[src/rtl/mips_pkg.sv]
// Shared MIPS definitions: opcode constants, fetch FSM encoding, reset PC and
// instruction width, used by the fetch stage and the control unit.
package mips_pkg;

  localparam int          INSTR_W          = 32;
  localparam logic [31:0] RESET_PC_DEFAULT = 32'h0000_0000;

  localparam logic [5:0] OP_RTYPE = 6'b000000;
  localparam logic [5:0] OP_J     = 6'b000010;
  localparam logic [5:0] OP_JAL   = 6'b000011;
  localparam logic [5:0] OP_BEQ   = 6'b000100;
  localparam logic [5:0] OP_BNE   = 6'b000101;
  localparam logic [5:0] OP_ADDI  = 6'b001000;
  localparam logic [5:0] OP_LW    = 6'b100011;
  localparam logic [5:0] OP_SW    = 6'b101011;

  typedef enum logic [1:0] {
    ST_REQ  = 2'b00,
    ST_WAIT = 2'b01,
    ST_HOLD = 2'b10,
    ST_KILL = 2'b11
  } fetch_state_e;

  function automatic logic is_jump_op(input logic [5:0] op);
    return (op == OP_J) || (op == OP_JAL);
  endfunction

endpackage

[src/rtl/fetch_next_pc.sv]
// Combinational next-PC selection for the fetch stage: reset, redirect,
// J/JAL pre-decode (only when JUMP_PREDECODE_EN is defined), pc+4, or hold.
module fetch_next_pc
  import mips_pkg::*;
#(
  parameter int                ADDR_W   = 32,
  parameter logic [ADDR_W-1:0] RESET_PC = '0
) (
  input  logic                i_reset,
  input  logic                i_redirect_valid,
  input  logic [ADDR_W-1:0]   i_redirect_pc,
  input  logic                i_capture,
  input  logic [ADDR_W-1:0]   i_pc,
  input  logic [INSTR_W-1:0]  i_rsp_data,
  output logic [ADDR_W-1:0]   o_next_pc
);

  logic [ADDR_W-1:0] w_pc_plus4;
  logic [ADDR_W-1:0] w_redirect_aligned;
  logic [ADDR_W-1:0] w_seq_pc;
  logic [ADDR_W-1:0] w_next_pc;
  logic              w_unused;

  assign w_pc_plus4         = i_pc + ADDR_W'(4);
  assign w_redirect_aligned = {i_redirect_pc[ADDR_W-1:2], 2'b00};

`ifdef JUMP_PREDECODE_EN
  // Jump target keeps the upper bits of the delay-slot PC.
  assign w_seq_pc = is_jump_op(i_rsp_data[31:26]) ?
                    {w_pc_plus4[ADDR_W-1:28], i_rsp_data[25:0], 2'b00} : w_pc_plus4;
  assign w_unused = ^i_redirect_pc[1:0];
`else
  assign w_seq_pc = w_pc_plus4;
  assign w_unused = ^{i_redirect_pc[1:0], i_rsp_data};
`endif

  // Priority: reset, then redirect, then sequential advance on capture.
  always_comb begin
    w_next_pc = i_pc;
    if (i_reset) begin
      w_next_pc = RESET_PC;
    end else if (i_redirect_valid) begin
      w_next_pc = w_redirect_aligned;
    end else if (i_capture) begin
      w_next_pc = w_seq_pc;
    end else begin
      w_next_pc = i_pc;
    end
  end

  assign o_next_pc = w_next_pc;

endmodule

[src/rtl/instruction_fetch.sv]
// Fetch stage: one-outstanding-request instruction fetch feeding decode.
// Optional J/JAL pre-decode is enabled by defining JUMP_PREDECODE_EN.
module instruction_fetch
  import mips_pkg::*;
#(
  parameter int                ADDR_W   = 32,
  parameter logic [ADDR_W-1:0] RESET_PC = ADDR_W'(RESET_PC_DEFAULT)
) (
  input  logic                clk,
  input  logic                reset,
  output logic                imem_req_valid,
  input  logic                imem_req_ready,
  output logic [ADDR_W-1:0]   imem_addr,
  input  logic                imem_rsp_valid,
  input  logic [INSTR_W-1:0]  imem_rsp_data,
  output logic                instr_valid,
  input  logic                instr_ready,
  output logic [INSTR_W-1:0]  instr,
  output logic [ADDR_W-1:0]   instr_pc,
  output logic [5:0]          opcode,
  input  logic                redirect_valid,
  input  logic [ADDR_W-1:0]   redirect_pc
);

  fetch_state_e       r_state;
  fetch_state_e       w_state_nxt;
  logic               w_capture;
  logic [ADDR_W-1:0]  r_pc;
  logic [ADDR_W-1:0]  w_pc_nxt;
  logic               r_instr_valid;
  logic [INSTR_W-1:0] r_instr;
  logic [ADDR_W-1:0]  r_instr_pc;

  fetch_next_pc #(
    .ADDR_W   (ADDR_W),
    .RESET_PC (RESET_PC)
  ) u_next_pc (
    .i_reset          (reset),
    .i_redirect_valid (redirect_valid),
    .i_redirect_pc    (redirect_pc),
    .i_capture        (w_capture),
    .i_pc             (r_pc),
    .i_rsp_data       (imem_rsp_data),
    .o_next_pc        (w_pc_nxt)
  );

  // State register.
  always_ff @(posedge clk) begin
    if (reset) begin
      r_state <= ST_REQ;
    end else begin
      r_state <= w_state_nxt;
    end
  end

  // Next state; a redirect with a request in flight parks in KILL to drop it.
  always_comb begin
    w_state_nxt = r_state;
    w_capture   = 1'b0;
    case (r_state)
      ST_REQ: begin
        if (imem_req_ready) begin
          w_state_nxt = redirect_valid ? ST_KILL : ST_WAIT;
        end else begin
          w_state_nxt = ST_REQ;
        end
      end
      ST_WAIT: begin
        if (redirect_valid) begin
          w_state_nxt = imem_rsp_valid ? ST_REQ : ST_KILL;
        end else if (imem_rsp_valid) begin
          w_state_nxt = ST_HOLD;
          w_capture   = 1'b1;
        end else begin
          w_state_nxt = ST_WAIT;
        end
      end
      ST_HOLD: begin
        if (redirect_valid || instr_ready) begin
          w_state_nxt = ST_REQ;
        end else begin
          w_state_nxt = ST_HOLD;
        end
      end
      ST_KILL: begin
        if (imem_rsp_valid) begin
          w_state_nxt = ST_REQ;
        end else begin
          w_state_nxt = ST_KILL;
        end
      end
      default: begin
        w_state_nxt = ST_REQ;
      end
    endcase
  end

  // PC and the instruction holding register.
  always_ff @(posedge clk) begin
    r_pc <= w_pc_nxt;
    if (reset) begin
      r_instr_valid <= 1'b0;
      r_instr       <= '0;
      r_instr_pc    <= '0;
    end else begin
      if (w_capture) begin
        r_instr    <= imem_rsp_data;
        r_instr_pc <= r_pc;
      end
      if (redirect_valid) begin
        r_instr_valid <= 1'b0;
      end else if (w_capture) begin
        r_instr_valid <= 1'b1;
      end else if ((r_state == ST_HOLD) && instr_ready) begin
        r_instr_valid <= 1'b0;
      end
    end
  end

  assign imem_req_valid = (r_state == ST_REQ) && !reset;
  assign imem_addr      = r_pc;
  assign instr_valid    = r_instr_valid;
  assign instr          = r_instr;
  assign instr_pc       = r_instr_pc;
  assign opcode         = r_instr[31:26];

endmodule

[config.mk]
export PLATFORM = asap7
export DESIGN_NAME = instruction_fetch
export DESIGN_NICKNAME = d
export VERILOG_FILES = /design/src/rtl/mips_pkg.sv /design/src/rtl/fetch_next_pc.sv /design/src/rtl/instruction_fetch.sv
export SDC_FILE = /design/constraint.sdc
export NUM_CORES = 1
export LEC_CHECK = 0
export BUFFER_PORTS_ARGS = -buffer_cell BUFx2_ASAP7_75t_R
export CORE_MARGIN = 2
export CORE_UTILIZATION = 25
export CORNER = BC
export CTS_CLUSTER_SIZE = 20
export DETAILED_ROUTE_END_ITERATION = 12
export RECOVER_POWER = 25
export SYNTH_ARGS = -nofsm -noshare
export SYNTH_HDL_FRONTEND = slang
export SYNTH_SLANG_ARGS = --single-unit
[constraint.sdc]
# times in ps, capacitances in fF
create_clock -name clk -period 550 [get_ports clk]
set_clock_uncertainty 5 [all_clocks]
set_input_delay 55 -clock clk [delete_from_list [all_inputs] [get_ports clk]]
set_output_delay 55 -clock clk [all_outputs]
set_load 0.5 [all_outputs]
==> impl_results.md, run 1 <==
- Final period utilization: 62.39%
- Worst r2r dst: imem_addr[20]
- Pin count of the biggest net entering global routing: 48
- Clock Path Buffers: 2
- I/O Pins: 174
- Total of warnings raised by yosys: 1
- Maximum vdd drop: 1959 uV
- Overall power: 547.2 uW
- Rows: 60
- Synth unique cells: 32
- Synthesized flop and latch total: 95
- Final std cells w/o fill: 816
- Static leakage: 53.61 nW
- Cts bufs inserted: 9
- HPWL Detailed: 1482 microns
- Clock Latency Late Sink: 51 ps
- Post-route ant nets: 0
- Layout cell share with drive strength beyond 1: 50.43%
- Number of vias per cell: 6.558
- GR Util All Layers: 5.584%
- M3 track demand over resource: 9.486%
- M2 Use GR: 12.75%
- Setup slack at placement: 174.2 ps
- Die ar.: 420.4 sq um
- Sink of the worst hold path: imem_addr[2]
- Element type at the critical path start: input pin
- Clock transition at the registers of the reported paths: 22 ps
- Post-CTS setup repair buffer count: 0
- RSZ-0062 raised after global routing: false
- Sink Count: 95
- Critical path type: in2reg
- Pint: 407.4 uW
- Synth Flop Type: DFFHQNx1
- PD cells: 6645 nW/um^2
- Starting Density: 25.60%
- DIE WIDTH: 20.50 microns
- Least-Margin Pin Slew: 233.9 ps
- Net Sw Frac: 25.54%
- Max cap viols: 0
- Async SR Flop Fraction: 0%
- Busiest grt layer: M2
- Routed WL: 2006 microns
- Vias in the first global route: 4817
- CTS tree: built
- Die height: 20.50 microns
- DRC violations left: 0
- Root buffer cell: BUFx4
- Worst R2R Start: r_state[1]
- Setup_tns: 0 ps
- Final GP Congestion: 0.5086
- Crit. End Element: flop
- First-pass GRT wire length: 2889 microns
- R2R Setup Slk: 259 ps
- Area of the multi-input gates: 31.81 sq um
- Syn_area_per_cell: 0.1216 sq um
- Sequential power share: 52.3%
- Register area: 27.70 sq um
- R2R depth: 6
- Nets: 762
- Synth Cell Area: 68.09 sq um
- Minimum clock period: 343.2 ps
- WL per Instance: 2.458 microns
- Fin. max-slew vios: 0
- Hold-fix buffers, CTS: 0
- Combinational power share: 14.9%
- Hold_ws: 11.78 ps
- WP data arrival: 379 ps
- Worst hold start: redirect_pc[2]
- WHS Path Cells: 3
- Vias: 5351
- Core area: 265.9 sq um
- Initial drt markers: 98
- Final worst setup slack: 206.8 ps
- Hold Fails Final Rpt: 0
- Synth Instances: 560
- Max frequency: 2914 MHz
- H-tree depth: 3
- Dpl cells: 801
- Number of detailed-route iterations in the first pass: 4
- Sequential-to-total area share from yosys stat: 40.69%
- HP Class: in2reg
- Fillers: 1313
- Slew HR: 26.90%
- Final Setup Violations: 0
- GR Overflow Total: 0
- # port buffers: 167
- Most frequent cells in the layout: 168 x BUFx2, 104 x INVx1, 95 x DFFHQNx1
- GR Util M4: 3.406%
- Status: finished, final reports clean
- Layout area overhead: 20.94%
- Clock Power Share: 32.8%
- Critical path fanouts, max: 38
- Most common library cell in the layout ignoring fill and taps: BUFx2
- Ant diodes: 0
- Post_cts resized: 0
- Worst path required time: 586 ps
- Switching power: 139.7 uW
## synth_stat cells, drive strengths merged, types with 12 or more instances
library cell	count	area, sq um
DFFHQN	95	27.70
OA211	59	6.882
INV	104	4.549
NAND2	31	2.712
BUF	53	3.995
AO21	13	1.137
OA21	46	4.695
OR4	12	1.268
OR2	39	3.412
OR3	18	1.633
AO32	19	2.216
NOR2	20	1.750
## worst max-delay path, cell delays in order
cell    delay (ps)
BUFx2           43
INVx1           68
AND4x2          73
BUFx6f          34
OA21x2          23
OA21x2          15
OA21x2          15
## per-layer routing
| metal | vias to the layer above | wire length (microns) |
|---|---|---|
| M6 | 0 | 0 |
| M5 | 0 | 105 |
| M3 | 322 | 804 |
| M2 | 2836 | 821 |
| M4 | 75 | 275 |
| M7 | - | 0 |
| M1 | 2118 | - |
## state kept, by name (all words and copies together) (netlist names)
signal and flops:
instr_pc 30, imem_addr 30, instr 32, instr_valid 1, r_state 2
## final cells by class
| class | count | area share, % |
|---|---|---|
| Timing Repair Buffer | 171 | 15.35 |
| Tap cell | 120 | 4.249 |
| Clock inverter | 1 | 0.08853 |
| Sequential cell | 95 | 33.64 |
| Tie cell | 4 | 0.2125 |
| Multi-Input combinational cell | 307 | 38.63 |
| Clock buffer | 14 | 2.302 |
| Inverter | 104 | 5.524 |
## worst max path at each step
stage	startpoint	cells after the start	end
floorplan	imem_addr[8]	6	imem_addr[28]
global placement	redirect_valid	7	imem_addr[15]
detailed placement	redirect_valid	7	imem_addr[15]
CTS	redirect_valid	7	imem_addr[17]
global route	redirect_valid	7	imem_addr[17]
finish	redirect_valid	7	imem_addr[17]
## per-stage QoR
stage / utilization (%) / instance area [sq um]
after floorplan: - / 68.22
after global placement: 30.23 / 80.39
after detailed placement: 30.23 / 80.39
after CTS: 30.97 / 82.36
after global routing: 30.96 / 82.35
final: 30.96 / 82.35
## cell families after synthesis
group / Yosys count / synth area share (%)
xor gates and xnor gates: 6 / 1.413
buffers and inverters: 157 / 12.55
DFF: 95 / 40.69
other: 1 / 0.06424
and+or+nand+nor: 145 / 19.53
AOI/OAI and AO/OA: 156 / 25.76
## power by group through the flow
stage,Sequential (mW),Clock [mW],Combinational [mW]
after global routing,0.287,0.191,0.0872
after floorplan,0.293,0,0.0570
after global placement,0.297,0,0.0824
after detailed placement,0.297,0,0.0826
after CTS,0.286,0.184,0.0829
final,0.286,0.179,0.0818
(Power assumes the default switching activity.)
==> inputs of run 2 (changes only) <==
Settings changed: ABC_AREA set to 1.
Clock period 550 ps to 360 ps, I/O delays scaled along.
==> run 2 against run 1 <==
  * Count of clock-buffer cells in the layout increased by 1
  * Flip-flop and latch count stayed put
  * Register-to-register slack got worse by 170 ps
  * Clock power up 120%
  * Combinational power increased by 89%
  * Via count rose by 8.5%
  * Die area rose by 11%
  * Final area is 15% higher
  * Critical path type is now reg2reg
==> impl_results.md, run 2 <==
- Clock Latency Late Sink: 51 ps
- Post-route ant nets: 0
- Starting Density: 25.48%
- DRC violations left: 0
- Hold-fix buffers, CTS: 12
- Status: finished, final reports clean
- WP data arrival: 310 ps
- Fin. max-slew vios: 0
- Ant diodes: 0
- Hold_ws: 2.605 ps
- Critical path fanouts, max: 85
- Max frequency: 3713 MHz
- Async SR Flop Fraction: 0%
- Synth Cell Area: 77.04 sq um
- First-pass GRT wire length: 3139 microns
- Synth area leaders: DFFHQNx1 36%, OA21x2 12%, NOR2x1 8.4%
- Total of warnings raised by yosys: 1
- CTS tree: built
- Element type at the critical path start: flop
- H-tree depth: 3
- Worst path required time: 401 ps
- DIE WIDTH: 21.55 microns
- Die height: 21.55 microns
- Hold Fails Final Rpt: 0
- WHS Path Cells: 5
- Number of detailed-route iterations in the first pass: 3
- Area leader, netlist: DFFHQNx1
- Layout cell share with drive strength beyond 1: 42.27%
- Final Setup Violations: 0
- RSZ-0062 raised after global routing: false
- Synth Instances: 637
- Fillers: 1469
- Sequential-to-total area share from yosys stat: 35.96%
- Number of vias per cell: 6.242
- Top-area cell type share of the netlist area: 35.96%
- WL per Instance: 2.282 microns
- Final period utilization: 74.81%
- Least-Margin Pin Slew: 215.2 ps
- Static leakage: 55.64 nW
- Initial drt markers: 62
- PD cells: 10370 nW/um^2
- Area of the multi-input gates: 40.62 sq um
- Maximum vdd drop: 2855 uV
- Pin count of the biggest net entering global routing: 86
- Vias in the first global route: 5365
- Clock transition at the registers of the reported paths: 25 ps
- Setup slack at placement: 118.9 ps
- Sink Count: 95
- # port buffers: 167
- Root buffer cell: BUFx4
- Setup_tns: 0 ps
- Register area: 27.70 sq um
- Synth unique cells: 32
- Count leader, synth: INVx1
- I/O Pins: 174
- Synth Flop Type: DFFHQNx1
- GR Util All Layers: 5.416%
- Rows: 64
- Crit. End Element: flop
- Final worst setup slack: 90.70 ps
- Vias: 5805
- Cts bufs inserted: 9
- Max reg flops: 32
- Nets: 867
- Post-CTS setup repair buffer count: 0
- Synthesized flop and latch total: 95
- Critical path type: reg2reg
- Slew HR: 32.74%
- Minimum clock period: 269.3 ps
- Cell Area, Placed: 89.75 sq um
- HP Class: in2reg
- Most common library cell in the layout ignoring fill and taps: BUFx2
- GR Overflow Total: 0
- HPWL Detailed: 1600 microns
- Max cap viols: 0
- Post_cts resized: 0
- Syn_area_per_cell: 0.1209 sq um
- Die ar.: 464.6 sq um
- Layout area overhead: 22.61%
- Most instantiated cells after synthesis: 102 x INVx1, 95 x DFFHQNx1, 93 x OA21x2
- R2R depth: 7
- Final GP Congestion: 0.5516
- Core area: 302.3 sq um
- Post-route cell area: 94.46 sq um
- Clock Path Buffers: 2
- Routed WL: 2122 microns
- Most frequent cells in the layout: 186 x BUFx2, 103 x INVx1, 95 x DFFHQNx1
-- run 2: cell types whose count changed after synthesis, moves of 20 or more --
cell	before	now
OR2x2	39	3
BUFx2	48	28
OA211x2	59	8
OA21x2	46	93
NAND2x1	31	68
OAI21x1	3	28
AOI21x1	9	44
NOR2x1	20	74
-- run 2: area by class of cell --
class / count / area share, %
Tie cell: 4 / 0.1852
Tap cell: 128 / 3.951
Timing Repair Buffer: 191 / 14.94
Multi-Input combinational cell: 389 / 43.00
Sequential cell: 95 / 29.33
Clock inverter: 1 / 0.3396
Inverter: 107 / 5.063
Clock buffer: 15 / 3.195
-- run 2: final timing paths --
kind,to,slack (ps),start
worst max-delay path,imem_addr[17],91,r_state[1]
worst min register to register,instr_pc[17],36,instr_pc[17]
worst min-delay path,imem_addr[28],3,redirect_pc[28]
worst max register to register,imem_addr[17],91,r_state[1]
-- run 2: cell families (layout without fill, tap and decap cells) --
logic type	count (synthesis)	count (layout)	synth area share, %
XOR/XNOR	3	3	0.6245
AO/OA/AOI/OAI	203	203	29.81
other	1	4	0.05678
buffers and inverters	152	314	11.26
flip-flops	95	95	35.96
AND/OR/NAND/NOR	183	183	22.29
-- run 2: per-layer routing --
metal	track usage [%]	wire, microns	vias to the layer above
M1	-	-	2330
M2	12.34	879	3065
M3	9.660	889	317
M4	2.861	247	93
M5	1.766	105	0
M6	0	0	0
M7	0	0	-
-- run 2: where the power goes --
| part | switching, mW | internal (mW) |
|---|---|---|
| clock network | 0.153 | 0.235 |
| registers | 0.0175 | 0.419 |
| logic | 0.0767 | 0.0780 |
| total | 0.247 | 0.733 |
-- run 2: per-stage QoR --
step / power, mW / instances / utilization (%)
2_1_floorplan: 0.5566 / 640 / -
3_3_place_gp: 0.6039 / 895 / 29.69
3_5_place_dp: 0.6042 / 895 / 29.69
4_1_cts: 0.9867 / 923 / 31.08
5_1_grt: 1.010 / 930 / 31.25
6_report: 0.9800 / 930 / 31.25
-- run 2: worst max-delay path, stage by stage, from the launching register on --
cell      delay [ps]
DFFHQNx1          47
INVx1             19
NOR2x1            18
NAND2x2           17
BUFx6f            29
NOR2x1            35
AOI22x1           19
AOI21x1           10
==> inputs of run 3 (changes only) <==
Clock period 360 ps to 280 ps, I/O delays scaled along.
==> run 3 against run 2 <==
  * Routed wire length up 1.5%
  * Count of clock-buffer cells in the layout down 4
  * Critical path depth down 1
  * Via count up 4.3%
  * Final area up 4.6%
  * Largest power group unchanged
==> impl_results.md, run 3 (synthesized netlist as in run 2, its figures left out) <==
- Final GP Congestion: 0.5409
- Post-route ant nets: 0
- Clock Latency Late Sink: 52 ps
- Worst r2r dst: imem_addr[13]
- PD cells: 12000 nW/um^2
- Final Setup Violations: 0
- Dpl cells: 896
- Critical path type: reg2reg
- Post-route cell area: 98.79 sq um
- Post-CTS setup repair buffer count: 0
- Element type at the critical path start: flop
- HP Class: in2reg
- Starting Density: 25.48%
- Crit. End Element: flop
- Initial drt markers: 77
- Static leakage: 58.51 nW
- Area of the multi-input gates: 40.79 sq um
- Vias: 6056
- First-pass GRT wire length: 3223 microns
- Switching power: 341.4 uW
- H-tree depth: 3
- GR Util All Layers: 5.525%
- Ant diodes: 0
- Clock Path Buffers: 2
- Clock Power Share: 34.2%
- Sink Count: 95
- Number of vias per cell: 6.123
- Sequential power share: 47.4%
- Cell Area, Placed: 90.25 sq um
- RSZ-0062 raised after global routing: false
- Fillers: 1451
- Net Sw Frac: 28.80%
- Die ar.: 464.6 sq um
- Hold_ws: 3.691 ps
- Max reg flops: 32
- Fin. max-slew vios: 0
- Minimum clock period: 224.6 ps
- HPWL Detailed: 1615 microns
- Combinational power share: 18.4%
- CTS tree: built
- Vias in the first global route: 5711
- Worst hold start: redirect_valid
- Layout cell share with drive strength beyond 1: 46.57%
- Rows: 64
- Root buffer cell: BUFx4
- GR Overflow Total: 0
- Most common library cell in the layout ignoring fill and taps: BUFx2
- Nets: 926
- Cts bufs inserted: 9
- R2R Setup Slk: 55 ps
- # port buffers: 167
- Slew HR: 33.34%
- Most frequent cells in the layout: 244 x BUFx2, 103 x INVx1, 95 x DFFHQNx1
- Max cap viols: 0
- Layout area overhead: 28.24%
- Worst path required time: 314 ps
- WP data arrival: 258 ps
- DRC violations left: 0
- Clock transition at the registers of the reported paths: 25 ps
- Number of detailed-route iterations in the first pass: 4
- Maximum vdd drop: 4252 uV
- WL per Instance: 2.178 microns
- Sink of the worst hold path: instr_valid
- Hold Fails Final Rpt: 0
- Critical path fanouts, max: 13
- Routed WL: 2154 microns
- Core area: 302.3 sq um
- DIE WIDTH: 21.55 microns
- Max frequency: 4452 MHz
- I/O Pins: 174
- Register area: 27.70 sq um
- Setup_tns: 0 ps
- R2R depth: 6
- Final std cells w/o fill: 989
- Pint: 843.9 uW
- Pin count of the biggest net entering global routing: 86
- WHS Path Cells: 4
- Least-Margin Pin Slew: 213.3 ps
- Final period utilization: 80.23%
- Status: finished, final reports clean
- Die height: 21.55 microns
- Worst R2R Start: r_state[1]
-- run 3: cell types whose count changed in the layout (fill, tap and decap cells not counted), moves of 2 or more --
cell	previous run	this run
INVx6	0	2
NOR2x1	74	71
BUFx2	186	244
NOR2x2	5	8
-- run 3: critical path, cell delays in order (launching register included) --
cell and delay (ps):
DFFHQNx1 48, INVx1 19, NOR2x1 19, AO21x1 49
INVx3 42, AOI22x1 13, AOI21x1 10
-- run 3: layout make-up --
class                           instances  share of cell area, %
Sequential cell                        95                  28.04
Tap cell                              128                  3.778
Clock inverter                          5                 0.9888
Clock buffer                           11                  1.815
Tie cell                                4                 0.1771
Multi-Input combinational cell        389                  41.29
Inverter                              107                  4.841
Timing Repair Buffer                  250                  19.07
-- run 3: power groups by stage --
stage | sequential (mW) | clock (mW) | combinational [mW]
after global placement | 0.583 | 0 | 0.194
after CTS | 0.562 | 0.414 | 0.220
after detailed placement | 0.583 | 0 | 0.195
after floorplan | 0.579 | 0 | 0.137
final | 0.562 | 0.405 | 0.218
after global routing | 0.564 | 0.432 | 0.232
-- run 3: worst max-delay path by stage --
| stage | start | to | cells after the start |
|---|---|---|---|
| after global routing | r_state[1] | imem_addr[13] | 6 |
| after detailed placement | r_state[1] | imem_addr[9] | 6 |
| after CTS | r_state[1] | imem_addr[13] | 6 |
| final | r_state[1] | imem_addr[13] | 6 |
| after global placement | r_state[1] | imem_addr[9] | 6 |
| after floorplan | imem_addr[2] | imem_addr[11] | 7 |
-- run 3: layer usage --
layer  up-vias  GRT usage [%]  share of wire [%]  wire length (microns)
M4          74          2.903                 12                    250
M5           0          1.331                3.6                     78
M6           0              0                  0                      0
M2        3191          12.39                 41                    879
M7           -              0                  0                      0
M3         343          10.39                 44                    945
M1        2448              -                  -                      -
-- run 3: per-stage QoR --
stage               total power [mW]  setup WS, ps  util, %
global route                   1.228         45.60    32.68
detailed placement            0.7774         61.93    29.85
global placement              0.7771         60.71    29.85
floorplan                     0.7156         88.95        -
finish                         1.185         55.37    32.68
CTS                            1.197         59.01    32.62
-- run 3: what timing repair did --
action | in CTS | in global routing
hold buffers | 77 | 0
endpoints found under the setup margin | 0 | 34
gates resized for setup | 0 | 3
endpoints found under the hold margin | 65 | 0
